**config.mk**
```make
export PLATFORM = asap7
export DESIGN_NAME = cpu_6502_int_ctrl
export DESIGN_NICKNAME = d
export VERILOG_FILES = /design/src/rtl/cpu_6502_pkg.sv /design/src/rtl/cpu_6502_sync_edge.sv /design/src/rtl/cpu_6502_int_ctrl.sv
export SDC_FILE = /design/constraint.sdc
export NUM_CORES = 1
export LEC_CHECK = 0
export BUFFER_PORTS_ARGS = -buffer_cell BUFx2_ASAP7_75t_R
export CAP_MARGIN = 20
export CORE_ASPECT_RATIO = 0.7
export CORE_UTILIZATION = 30
export CORNER = BC
export DETAILED_ROUTE_END_ITERATION = 7
export PLACE_DENSITY = 0.43
export RECOVER_POWER = 50
export SLEW_MARGIN = 20
export SYNTH_ARGS = -nofsm -noshare
export SYNTH_HDL_FRONTEND = slang
export SYNTH_SLANG_ARGS = --single-unit
```
**constraint.sdc**
```tcl
# times in ps, capacitances in fF
create_clock -name clk -period 330 [get_ports clk]
set_input_delay 33 -clock clk [delete_from_list [all_inputs] [get_ports clk]]
set_output_delay 33 -clock clk [all_outputs]
set_load 0.5 [all_outputs]
```
**src/rtl/cpu_6502_pkg.sv**
```systemverilog
// Shared definitions for the 6502 interrupt controller: register offsets, vector FSM states
// and the fixed-priority encoder.
package cpu_6502_pkg;

  localparam int unsigned MAX_IRQ = 8;
  localparam int unsigned OFF_W   = 5;

  localparam logic [OFF_W-1:0] OFF_STATUS = 5'd0;
  localparam logic [OFF_W-1:0] OFF_MASK   = 5'd1;
  localparam logic [OFF_W-1:0] OFF_MODE   = 5'd2;
  localparam logic [OFF_W-1:0] OFF_ACK    = 5'd3;
  localparam logic [OFF_W-1:0] OFF_ACTIVE = 5'd4;
  localparam logic [OFF_W-1:0] OFF_VEC    = 5'd8;

  localparam logic [15:0] NMI_VEC_ADDR = 16'hFFFA;
  localparam logic [15:0] IRQ_VEC_ADDR = 16'hFFFE;

  typedef enum logic {
    IDLE,
    VEC_HI
  } vec_state_t;

  // Lowest set index wins; an all-zero input encodes as 0.
  function automatic logic [2:0] prio_enc(input logic [MAX_IRQ-1:0] v);
    logic [2:0] enc;
    enc = 3'd0;
    for (int i = int'(MAX_IRQ) - 1; i >= 0; i--) begin
      if (v[i]) enc = 3'(i);
    end
    return enc;
  endfunction

endpackage

```
**src/rtl/cpu_6502_sync_edge.sv**
```systemverilog
// Multi-stage synchroniser for asynchronous inputs with a rising-edge detector on the
// synchronised level.
module cpu_6502_sync_edge #(
  parameter int unsigned WIDTH       = 1,
  parameter int unsigned SYNC_STAGES = 2
) (
  input  logic             clk,
  input  logic             res,
  input  logic [WIDTH-1:0] din,
  output logic [WIDTH-1:0] sync,
  output logic [WIDTH-1:0] rise_c
);

  logic [WIDTH-1:0] stages [SYNC_STAGES];
  logic [WIDTH-1:0] prev;

  // Shift chain plus one delayed copy of the synchronised level for edge detection.
  always_ff @(posedge clk) begin
    if (res) begin
      for (int i = 0; i < int'(SYNC_STAGES); i++) stages[i] <= '0;
      prev <= '0;
    end else begin
      stages[0] <= din;
      for (int i = 1; i < int'(SYNC_STAGES); i++) stages[i] <= stages[i-1];
      prev <= stages[SYNC_STAGES-1];
    end
  end

  assign sync   = stages[SYNC_STAGES-1];
  assign rise_c = sync & ~prev;

endmodule

```
**src/rtl/cpu_6502_int_ctrl.sv**
```systemverilog
// Memory-mapped interrupt controller for the 6502 bus: edge/level sources with masking and
// fixed priority, a stretched NMI pulse, and optional vectored $FFFE/$FFFF override.
module cpu_6502_int_ctrl
  import cpu_6502_pkg::*;
#(
  parameter int unsigned NUM_IRQ     = 8,
  parameter logic [15:0] BASE_ADDR   = 16'hD000,
  parameter int unsigned SYNC_STAGES = 2,
  parameter int unsigned NMI_PULSE   = 4,
  parameter int unsigned VECTORED    = 1
) (
  input  logic               clk,
  input  logic               res,
  input  logic               bus_en,
  input  logic [15:0]        addr,
  input  logic               rw,
  input  logic [7:0]         data_in,
  output logic [7:0]         data_out,
  output logic               data_oe,
  input  logic [NUM_IRQ-1:0] irq_src,
  input  logic               nmi_src,
  output logic               IRQ_N,
  output logic               NMI_N
);

  localparam logic [7:0]  CH_MASK = 8'((9'd1 << NUM_IRQ) - 9'd1);
  localparam int unsigned CNT_W   = $clog2(NMI_PULSE + 1);

  logic [NUM_IRQ-1:0] irq_sync;
  logic [NUM_IRQ-1:0] irq_rise_c;
  logic               nmi_sync_unused;
  logic               nmi_rise_c;

  cpu_6502_sync_edge #(.WIDTH(NUM_IRQ), .SYNC_STAGES(SYNC_STAGES)) u_irq_sync (
    .clk    (clk),
    .res    (res),
    .din    (irq_src),
    .sync   (irq_sync),
    .rise_c (irq_rise_c)
  );

  cpu_6502_sync_edge #(.WIDTH(1), .SYNC_STAGES(SYNC_STAGES)) u_nmi_sync (
    .clk    (clk),
    .res    (res),
    .din    (nmi_src),
    .sync   (nmi_sync_unused),
    .rise_c (nmi_rise_c)
  );

  logic [7:0]       pending, mask, mode;
  logic [7:0]       vec_lo [MAX_IRQ];
  logic [7:0]       vec_hi [MAX_IRQ];
  logic [CNT_W-1:0] nmi_cnt;
  vec_state_t       state, state_nxt;
  logic [2:0]       vec_ch;

  logic [OFF_W-1:0] off;
  logic             win_hit, wr_en, rd_en;
  logic [3:0]       vch;
  logic             vec_ok;
  logic [7:0]       irq_lvl, irq_rise, ack_bits, pending_nxt, active;
  logic             any;
  logic [2:0]       enc;
  logic             fsm_drive, fsm_latch;
  logic [7:0]       fsm_data;

  // Address decode for the register window and per-channel vector slots.
  assign off     = addr[OFF_W-1:0];
  assign win_hit = (addr[15:OFF_W] == BASE_ADDR[15:OFF_W]);
  assign wr_en   = bus_en & ~rw & win_hit;
  assign rd_en   = bus_en & rw & win_hit;
  assign vch     = 4'((off - OFF_VEC) >> 1);
  assign vec_ok  = (off >= OFF_VEC) && (vch < 4'(NUM_IRQ));

  // Pending update: edge channels latch until acked (a new edge beats the ack), level
  // channels simply mirror the synchronised input.
  assign irq_lvl     = 8'(irq_sync);
  assign irq_rise    = 8'(irq_rise_c);
  assign ack_bits    = (wr_en && off == OFF_ACK) ? (data_in & CH_MASK) : 8'h00;
  assign pending_nxt = ((mode & ((pending & ~ack_bits) | irq_rise)) | (~mode & irq_lvl)) & CH_MASK;

  assign active = pending & mask;
  assign any    = |active;
  assign enc    = prio_enc(active);

  // Register file, pending state and the registered IRQ line.
  always_ff @(posedge clk) begin
    if (res) begin
      pending <= 8'h00;
      mask    <= 8'h00;
      mode    <= 8'h00;
      IRQ_N   <= 1'b1;
      for (int i = 0; i < int'(MAX_IRQ); i++) begin
        vec_lo[i] <= 8'h00;
        vec_hi[i] <= 8'h00;
      end
    end else begin
      pending <= pending_nxt;
      IRQ_N   <= ~any;
      if (wr_en) begin
        case (off)
          OFF_MASK: mask <= data_in & CH_MASK;
          OFF_MODE: mode <= data_in & CH_MASK;
          default: begin
            if (vec_ok) begin
              if (off[0]) vec_hi[vch[2:0]] <= data_in;
              else        vec_lo[vch[2:0]] <= data_in;
            end
          end
        endcase
      end
    end
  end

  // NMI stretcher: each synchronised rising edge (re)loads the pulse counter.
  always_ff @(posedge clk) begin
    if (res) begin
      nmi_cnt <= '0;
      NMI_N   <= 1'b1;
    end else begin
      if (nmi_rise_c)         nmi_cnt <= CNT_W'(NMI_PULSE);
      else if (nmi_cnt != '0) nmi_cnt <= nmi_cnt - CNT_W'(1);
      NMI_N <= (nmi_cnt == '0);
    end
  end

  // Vector FSM state register and the channel latched on the low-byte fetch.
  always_ff @(posedge clk) begin
    if (res) begin
      state  <= IDLE;
      vec_ch <= 3'd0;
    end else begin
      state <= state_nxt;
      if (fsm_latch) vec_ch <= enc;
    end
  end

  // Vector FSM next state and vector-byte drive.
  always_comb begin
    state_nxt = state;
    fsm_drive = 1'b0;
    fsm_latch = 1'b0;
    fsm_data  = 8'h00;
    if (VECTORED != 0) begin
      case (state)
        IDLE: begin
          if (bus_en && rw && addr == IRQ_VEC_ADDR && any) begin
            fsm_drive = 1'b1;
            fsm_latch = 1'b1;
            fsm_data  = vec_lo[enc];
            state_nxt = VEC_HI;
          end
        end
        VEC_HI: begin
          if (bus_en) begin
            state_nxt = IDLE;
            if (rw && addr == IRQ_VEC_ADDR + 16'd1) begin
              fsm_drive = 1'b1;
              fsm_data  = vec_hi[vec_ch];
            end
          end
        end
        default: state_nxt = IDLE;
      endcase
    end
  end

  // Read data mux: register window first, then the vector override.
  always_comb begin
    data_out = 8'h00;
    data_oe  = 1'b0;
    if (rd_en) begin
      data_oe = 1'b1;
      case (off)
        OFF_STATUS: data_out = pending;
        OFF_MASK:   data_out = mask;
        OFF_MODE:   data_out = mode;
        OFF_ACTIVE: data_out = {any, 4'b0000, enc};
        default: begin
          if (vec_ok) data_out = off[0] ? vec_hi[vch[2:0]] : vec_lo[vch[2:0]];
        end
      endcase
    end else if (fsm_drive) begin
      data_oe  = 1'b1;
      data_out = fsm_data;
    end
  end

endmodule
```
-- Word-level counts from Yosys, hierarchy flattened
Memory sizes are Yosys's and may differ from the RTL's. A register that Yosys moved wholly into a read port is not among the register bits.
Index checks and enable logic that the tools add are counted.
- register bits after elaboration: 42
- bits in writable memories: 146
- bits of input ports: 37
- output and inout port bits: 11
- word-level logic and storage cells: 122
- memories: 4
- add/subtract/negate cells: 2
- magnitude comparators: 2
- eq/ne operators: 7
- muxes and demuxes: 56
- bitwise operators: 23
- reduce and logical (&&, ||, !) cells: 17
- memory list (memory ; words ; width ; rd ports ; clocked after memory_dff ; wr ports ; RTL line ; RTL):
    vec_hi ; 8 ; 8 ; 2 ; 1 ; 8 ; cpu_6502_int_ctrl.sv:52 ; logic [7:0] vec_hi [MAX_IRQ];
    vec_lo ; 8 ; 8 ; 2 ; 0 ; 8 ; cpu_6502_int_ctrl.sv:51 ; logic [7:0] vec_lo [MAX_IRQ];
    u_irq_sync.stages ; 2 ; 8 ; 2 ; 0 ; 2 ; cpu_6502_sync_edge.sv:14 ; logic [WIDTH-1:0] stages [SYNC_STAGES];
    u_nmi_sync.stages ; 2 ; 1 ; 2 ; 0 ; 2 ; cpu_6502_sync_edge.sv:14 ;
- operators by type and width (cell ; count):
    8-bit 2-to-1 mux ; 12
    3-bit 2-to-1 mux ; 14
    8-bit AND ; 5
    16-bit == test (second input constant) ; 2
    8-bit one-hot mux with 4 select lines ; 1
    1-bit 2-to-1 mux ; 26
    8-bit inverter ; 3
    8-bit OR reduction ; 3
    8-bit OR ; 2
    8-bit one-hot mux with 2 select lines ; 1
    11-bit == test (second input constant) ; 1
    5-bit by 2-bit == test with 1-bit output (second input constant) ; 2
    1-bit logical AND ; 6
    1-bit AND ; 5
    5-bit by 1-bit == test with 1-bit output (second input constant) ; 1
    5-bit by 3-bit == test with 1-bit output (second input constant) ; 1
    5-bit by 4-bit >= comparator with 1-bit output (second input constant) ; 1
    5-bit zero test ; 1
    5-bit by 4-bit subtractor with 5-bit output (second input constant) ; 1
    4-bit less-than comparator (second input constant) ; 1
    1-bit inverter ; 4
    1-bit OR ; 4
    1-bit one-hot mux with 2 select lines ; 2
    2-bit AND reduction ; 2
    other kinds (5) ; 6

-- Logic depth before layout (Yosys ltp)
Gate-level depths: netlist of the first run.
An unclocked memory read counts as a cell.
- word-level depth: 14
- mapped depth: 11
- gate-level depth less buffers: 6

-- Cells and area by module
From an unflattened synthesis of the first run, not the netlist that was laid out.
- cell total of the unflattened synthesis: 1239
- area total of the unflattened synthesis: 154.956 um^2
- modules (own cells, without submodules) (module ; instances ; cells each ; area an instance (um^2)):
    cpu_6502_int_ctrl ; 1 ; 1155 ; 141.747
    cpu_6502_sync_edge at u_irq_sync ; 1 ; 75 ; 11.795
    cpu_6502_sync_edge at u_nmi_sync ; 1 ; 9 ; 1.414

-- Worst setup path before layout of the first run
OpenSTA, ideal clock, no wires.
- kind: register -> output
- from: reg pending[0]
- to: out data_out[2]
- arrival time: 209.4 ps
- required time: 297.0 ps
- path slack: 87.6 ps
- cell stages (with the launch flop): 9
- path buffers: 2
- path through: DFFHQNx1 -> BUFx2 -> OAI22x1 -> OA33x2 -> OAI21x1 -> BUFx2 -> AOI211x1 -> OA211x2 -> OR4x1
- word-level cells in the longest chain between the ends: 7
- elaborated cells on any way between the ends: 12
- RTL lines (what ; RTL line ; RTL):
    start: declaration ; cpu_6502_int_ctrl.sv:50 ; logic [7:0] pending, mask, mode;
    start signal: assignment ; cpu_6502_int_ctrl.sv:98 ; pending <= pending_nxt;
    8-bit AND * ; cpu_6502_int_ctrl.sv:82 ; assign active = pending & mask;
    3-bit 2-to-1 mux / 8-bit OR reduction (equally long branches) ; cpu_6502_pkg.sv:28, cpu_6502_int_ctrl.sv:83 ;
    memory read 8 x 8 bit / 1-bit logical AND (equally long branches) ; - ;
    8-bit 2-to-1 mux / 1-bit 2-to-1 mux (equally long branches) ; cpu_6502_int_ctrl.sv:147 ; if (bus_en && rw && addr == IRQ_VEC_ADDR && any) begin
    8-bit one-hot mux with 2 select lines / 1-bit one-hot mux with 2 select lines (equally long branches) ; cpu_6502_int_ctrl.sv:145 ; case (state)
    8-bit 2-to-1 mux ; cpu_6502_int_ctrl.sv:183 ; end else if (fsm_drive) begin
    8-bit 2-to-1 mux * ; cpu_6502_int_ctrl.sv:172 ; if (rd_en) begin
    end: declaration ; cpu_6502_int_ctrl.sv:18 ; output logic [7:0] data_out,
Mark *: on every way between the ends. The rest lies on a longest branch, timed or not.

-- Worst setup path after layout of the first run
- from: reg mask[7]
- to: out data_out[1]
- word-level cells in the longest chain between the ends: 14
- elaborated cells on any way between the ends: 19
- RTL lines (what ; RTL line ; RTL):
    start: declaration ; cpu_6502_int_ctrl.sv:50 ;
    start signal: assignment ; cpu_6502_int_ctrl.sv:102 ; OFF_MASK: mask <= data_in & CH_MASK;
    8-bit AND * ; cpu_6502_int_ctrl.sv:82 ;
    3-bit 2-to-1 mux (8 in series) ; cpu_6502_pkg.sv:28 ; if (v[i]) enc = 3'(i);
    memory read 8 x 8 bit ; - ;
    8-bit 2-to-1 mux ; cpu_6502_int_ctrl.sv:147 ;
    8-bit one-hot mux with 2 select lines ; cpu_6502_int_ctrl.sv:145 ;
    8-bit 2-to-1 mux ; cpu_6502_int_ctrl.sv:183 ;
    8-bit 2-to-1 mux * ; cpu_6502_int_ctrl.sv:172 ;
Marks and branches as above.

==> results of run 1 <==
## area by class of cell
class	instances	area, µm²
clock buffer	26	7.99
clock inverter	5	0.919
fill	2478	353
inverter	145	6.36
multi-input combinational	785	87.6
sequential	191	55.8
tap	178	5.19
timing repair buffer	119	9.87
## path summary, 6_finish.rpt
kind,startpoint,endpoint,cells after the start
min reg2reg,u_irq_sync.stages[0][7]$_SDFF_PP0_,u_irq_sync.stages[0][15]$_SDFF_PP0_,1
max reg2reg,pending[7]$_SDFF_PP0_,register,6
min,data_in[7],vec_hi[4][7]$_SDFFCE_PN0P_,2
max,mask[7]$_SDFFE_PP0P_,data_out[1],8
## worst max-delay path, delay by kind of cell, from the launching register on
kind / cells / cell delay, ps
AO/OA/AOI/OAI: 4 / 81
buffers and inverters: 2 / 40
flip-flops: 1 / 50
AND/OR/NAND/NOR: 2 / 47
## power breakdown
part           switching [mW]  internal [mW]  total (mW)
Sequential            0.00513          0.882       0.887
Clock                   0.400          0.718        1.12
Combinational          0.0838         0.0357       0.120
Total                   0.489           1.64        2.12
## sequential cells by signal, summed over array words and instances (netlist names), 8 cells and up, named ones only
name / count
vec_hi: 64
mode: 8
vec_lo: 64
mask: 8
u_irq_sync.stages: 16
u_irq_sync.prev: 8
pending: 8
## cell usage in the layout (no fill, tap or decap), types with 9 or more instances in the layout
| cell type | count |
|---|---|
| OA211x2 | 220 |
| DFFHQNx1 | 183 |
| INVx1 | 144 |
| AO21x1 | 102 |
| NAND2x1 | 76 |
| BUFx2 | 75 |
| OR3x1 | 44 |
| NOR2x1 | 43 |
| AO21x2 | 41 |
| BUFx3 | 35 |
| AOI211x1 | 30 |
| AND2x2 | 28 |
| OA21x2 | 26 |
| OAI22x1 | 22 |
| OR4x1 | 21 |
| BUFx16f | 16 |
| OA31x2 | 13 |
| OA22x2 | 12 |
| OAI21x1 | 12 |
| AND3x1 | 12 |
| AO32x1 | 9 |
## through the flow
stage	instance area, µm²	std cells	power [mW]
after floorplan	159	1235	0.999
after global placement	163	1389	1.03
after detailed placement	163	1389	1.03
after CTS	174	1441	2.13
after global routing	174	1449	2.17
final	174	1449	2.12
## cell usage after synthesis, types with 3 or more instances
cell type	instances	share of area
AND4x1	6	0.0039
AND3x1	12	0.0066
AO31x2	4	0.0059
OA211x2	220	0.16
OAI21x1	12	0.0088
NOR2x1	41	0.023
AO211x2	3	0.0044
OA21x2	26	0.017
OR5x1	4	0.0029
DFFHQNx1	191	0.35
AO21x2	40	0.026
OAI22x1	22	0.020
OA31x2	13	0.018
AO21x1	103	0.057
AO221x1	8	0.0073
OR4x1	21	0.013
OA33x2	5	0.0046
AOI22x1	5	0.0046
NAND2x1	76	0.042
OA22x2	12	0.011
BUFx2	90	0.041
AND2x2	29	0.016
OA222x2	4	0.0044
NOR2x2	8	0.0073
AOI21x1	8	0.0059
BUFx3	12	0.0066
OR3x1	42	0.023
OR2x2	7	0.0039
BUFx6f	10	0.0092
AO32x1	9	0.0066
INVx1	145	0.040
AOI211x1	30	0.033
## kinds of logic after synthesis
logic type | after synthesis | synth area share
DFF | 191 | 0.350
AOI/OAI and AO/OA | 528 | 0.400
buffers and inverters | 259 | 0.0984
and+or+nand+nor | 255 | 0.150
adders and majority gates | 1 | 0.000825
xor gates and xnor gates | 1 | 0.00101
## timing repair
item / 4_1_cts / 5_1_grt
pin swaps: 6 / 13
hold buffers: 19 / 3
hold endpoints to repair: 10 / 3
setup buffers: 2 / 5
endpoints found under the setup margin: 8 / 8
resized for setup: 17 / 6
## layer usage
metal | vias to the layer above | track usage | routed length (µm)
M5 | 0 | 0.0134 | 53
M7 | - | 0 | 0
M3 | 762 | 0.168 | 2180
M4 | 54 | 0.0346 | 495
M6 | 0 | 0 | 0
M2 | 7414 | 0.272 | 2480
M1 | 4545 | - | -
==> reports/qor.txt, run 1 <==
CTS tree = built
r2r setup slk = 141 ps
initial cell density of the core = 0.302
Setup TNS Final = 0 ps
startpoint types = register
worst setup margin = 4.72 ps
Synthesized Nets = 1272
Slew @ Worst Pin = 248 ps
Die H = 21.3 µm
CP cell instances = OR2x2 -> OA22x2 -> BUFx4f -> OA211x2 -> AOI211x1 -> OA21x2 -> OR4x1 -> BUFx2
Worst-Skew Late Latency = 63 ps
Clock Skew = 7.71 ps
clk sinks = 191
CP endpoint kind = output pin
Clock transition at path regs = 14 ps
row cnt = 71
Die ar. = 628 µm²
total track usage = 0.0993
Synth Instances = 1235
antenna-violating nets left = 0
Slew HR = 0.224
Hold Path Class = primary input to register
Overflow after GRT = 0
crit path max fanout = 27
arrival time of the worst setup path = 292 ps
Final Critical Period = 325 ps
synth warn = 1
Synth Cell Area = 159 µm²
share of layout cells above drive strength 1 = 0.420
DR WL/cell = 3.60 µm
Fmax = 3070 MHz
Hold Violations, Final = 0
Async SR Flop Fraction = 0
final setup fails = 0
dpl ws = 26.6 ps
Main synth FF type = DFFHQNx1
largest net degree at the start of global routing = 89
drt total wl = 5.21 mm
vias in the first global route = 10.8k
I/O pins = 48
VDD IR-drop max = 5.53 mV
1st-pass router iterations = 4
WP data required = 297 ps
Netlist cell types = 42
Setup CP Type = register to output pin
Seq/Total Area, Yosys = 0.350
outcome = complete, no violations
Avg Inst Size Synth = 0.129 µm²
LEAKAGE = 121 nW
GP Congestion = 0.593
Die W = 29.5 µm
ANT cells = 0
RSZ-0062 raised after global routing = yes
#FFs+latches synth = 191
part of the cycle the worst path needs = 0.986
DR vias = 12.8k
DRC = 0
core area = 527 µm²
first-pass GRT wire length = 7.35 mm
I/O Buffers = 47
HPWL after DPL = 3.61 mm
H-tree depth = 4
max cap viols = 0
CP max stage delay = 50 ps
Slew Viols, Final = 0
final net count = 1296
post-layout util = 0.330
area delta synth->final = 9.26%
DRT iter0 DRCs = 349
clk buf depth = 2
DR vias/cell = 8.82
PwrDens = 12200 nW/µm²
CTS Root Buffer Type = BUFx8
Crit-path slowest cell = DFFHQNx2
cts bufs inserted = 17
Hold WS = 2.32 ps
No activity file was read; power rests on OpenSTA's default activity.
==> run 2: changes to the inputs <==
Settings changed: REMOVE_ABC_BUFFERS set to 1.
==> run 2 against run 1 <==
Sequential cell count stayed put. Worst hold slack better by 2.6 ps. Largest cell class unchanged. First-iteration DRC count is 15% lower. Sequential power hardly changed. Utilization hardly changed. Clock power is 7% lower. Die area stayed put. Cell count is 0.55% higher. Setup slack worse by 3.2 ps. Critical path type unchanged. Clock-buffer cell count is 1 lower.
==> reports/qor.txt, run 2 (same netlist as run 1, synthesis figures left out) <==
outcome = complete, no violations
Slew @ Worst Pin = 253 ps
DR WL/cell = 3.65 µm
row cnt = 71
Hold WS = 4.92 ps
drt total wl = 5.32 mm
Die W = 29.5 µm
R2R cell count = 7
Worst-Skew Late Latency = 63 ps
Final Power = 2.05 mW
r2r setup slk = 118 ps
part of the cycle the worst path needs = 0.995
vias in the first global route = 10.9k
area delta synth->final = 9.41%
routed wl M4 = 485 µm
clk sinks = 191
Setup CP Type = register to output pin
WP data required = 297 ps
cts bufs inserted = 17
wire length on M3 = 2.28 mm
Die H = 21.3 µm
core area = 527 µm²
Reg-to-Reg Start = pending[0]$_SDFF_PP0_
arrival time of the worst setup path = 295 ps
largest net degree at the start of global routing = 93
initial cell density of the core = 0.302
DR vias/cell = 8.89
GP Congestion = 0.588
placed cells = 1390
total track usage = 0.100
Hold Path Class = primary input to register
CP endpoint kind = output pin
Final Critical Period = 328 ps
final net count = 1303
H-tree depth = 4
first-pass GRT wire length = 7.38 mm
max cap viols = 0
Slew Viols, Final = 0
most common cell after layout, fill and taps aside = OA211x2
PwrDens = 11800 nW/µm²
cell area after layout = 174 µm²
crit path from = pending[0]$_SDFF_PP0_
startpoint types = register
placement-stage cell area = 163 µm²
Slew HR = 0.208
non-filler instance count after layout = 1457
final setup fails = 0
Clock transition at path regs = 13 ps
LEAKAGE = 122 nW
Overflow after GRT = 0
DR vias = 13.0k
HPWL after DPL = 3.55 mm
Worst Setup EP = data_out[7]
DRT iter0 DRCs = 296
I/O Buffers = 47
Fmax = 3040 MHz
Largest regs = vec_hi: 64 flops, vec_lo: 64 flops, u_irq_sync.stages: 16 flops
CTS tree = built
I/O pins = 48
Clock Skew = 5.41 ps
worst flop-to-flop path endpoint = vec_ch[0]$_SDFFE_PP0P_
routed length on M2 = 2.48 mm
Die ar. = 628 µm²
Setup TNS Final = 0 ps
DRC = 0
VDD IR-drop max = 6.48 mV
antenna-violating nets left = 0
ANT cells = 0
1st-pass router iterations = 4
commonest cells after routing, fill and taps aside = 220 x OA211x2, 182 x DFFHQNx1, 145 x INVx1, 102 x AO21x1, 76 x NAND2x1
clk buf depth = 2
crit path max fanout = 30
RSZ-0062 raised after global routing = yes
share of layout cells above drive strength 1 = 0.428
Hold Violations, Final = 0
Fillers = 2493
CTS Root Buffer Type = BUFx8
run 2: final cells by class:
class | instances | area [µm²] | share of cell area
multi-input combinational | 785 | 87.8 | 0.505
sequential | 191 | 55.8 | 0.321
timing repair buffer | 126 | 10.7 | 0.0617
clock buffer | 25 | 7.23 | 0.0416
inverter | 145 | 6.34 | 0.0364
tap | 178 | 5.19 | 0.0298
clock inverter | 7 | 0.904 | 0.00519
run 2: what timing repair did:
item | CTS | global route
hold endpoints to repair | 10 | 0
setup buffers | 6 | 5
gates cloned | 1 | 1
hold buffers | 22 | 0
pin swaps | 9 | 6
gates resized for setup | 18 | 11
setup endpoints to repair | 8 | 8
run 2: critical path, cell delays in order (launching register included):
cell and delay (ps):
DFFHQNx2 52, OAI22x1 15, AO21x2 18, BUFx10 18, OA211x2 31, AOI211x1 9, OA21x2 20, OR4x1 30
BUFx3 16
run 2: worst min-delay path by stage:
stage / start / endpoint / slack, ps / depth (start not counted)
global route: irq_src[7] / u_irq_sync.stages[0][7]$_SDFF_PP0_ / 1 / 4
CTS: nmi_src / u_nmi_sync.stages[0][0]$_SDFF_PP0_ / 0.1 / 4
global placement: u_irq_sync.stages[0][3]$_SDFF_PP0_ / u_irq_sync.stages[0][11]$_SDFF_PP0_ / 33 / 1
floorplan: res / u_irq_sync.stages[0][10]$_SDFF_PP0_ / 28 / 1
detailed placement: u_irq_sync.stages[0][7]$_SDFF_PP0_ / u_irq_sync.stages[0][15]$_SDFF_PP0_ / 33 / 1
finish: irq_src[3] / u_irq_sync.stages[0][3]$_SDFF_PP0_ / 5 / 4
run 2: stage by stage:
step                      setup slack (ps)  utilization
after floorplan                      -82.4            -
after global placement                28.6        0.309
after detailed placement              26.8        0.309
after CTS                           -0.894        0.329
after global routing                 -6.04        0.330
final                                 1.53        0.330
run 2: layer usage:
layer  up-vias  part of all wire  GRT usage
M1        4560                 -          -
M4          83             0.091     0.0342
M3         804              0.43      0.174
M5           0             0.014     0.0139
M2        7506              0.47      0.271
M7           -                 0          0
M6           0                 0          0
run 2: report_power, final:
group | switching, mW | internal (mW) | total, mW
Sequential | 0.00511 | 0.882 | 0.887
Clock | 0.402 | 0.643 | 1.04
Combinational | 0.0846 | 0.0358 | 0.121
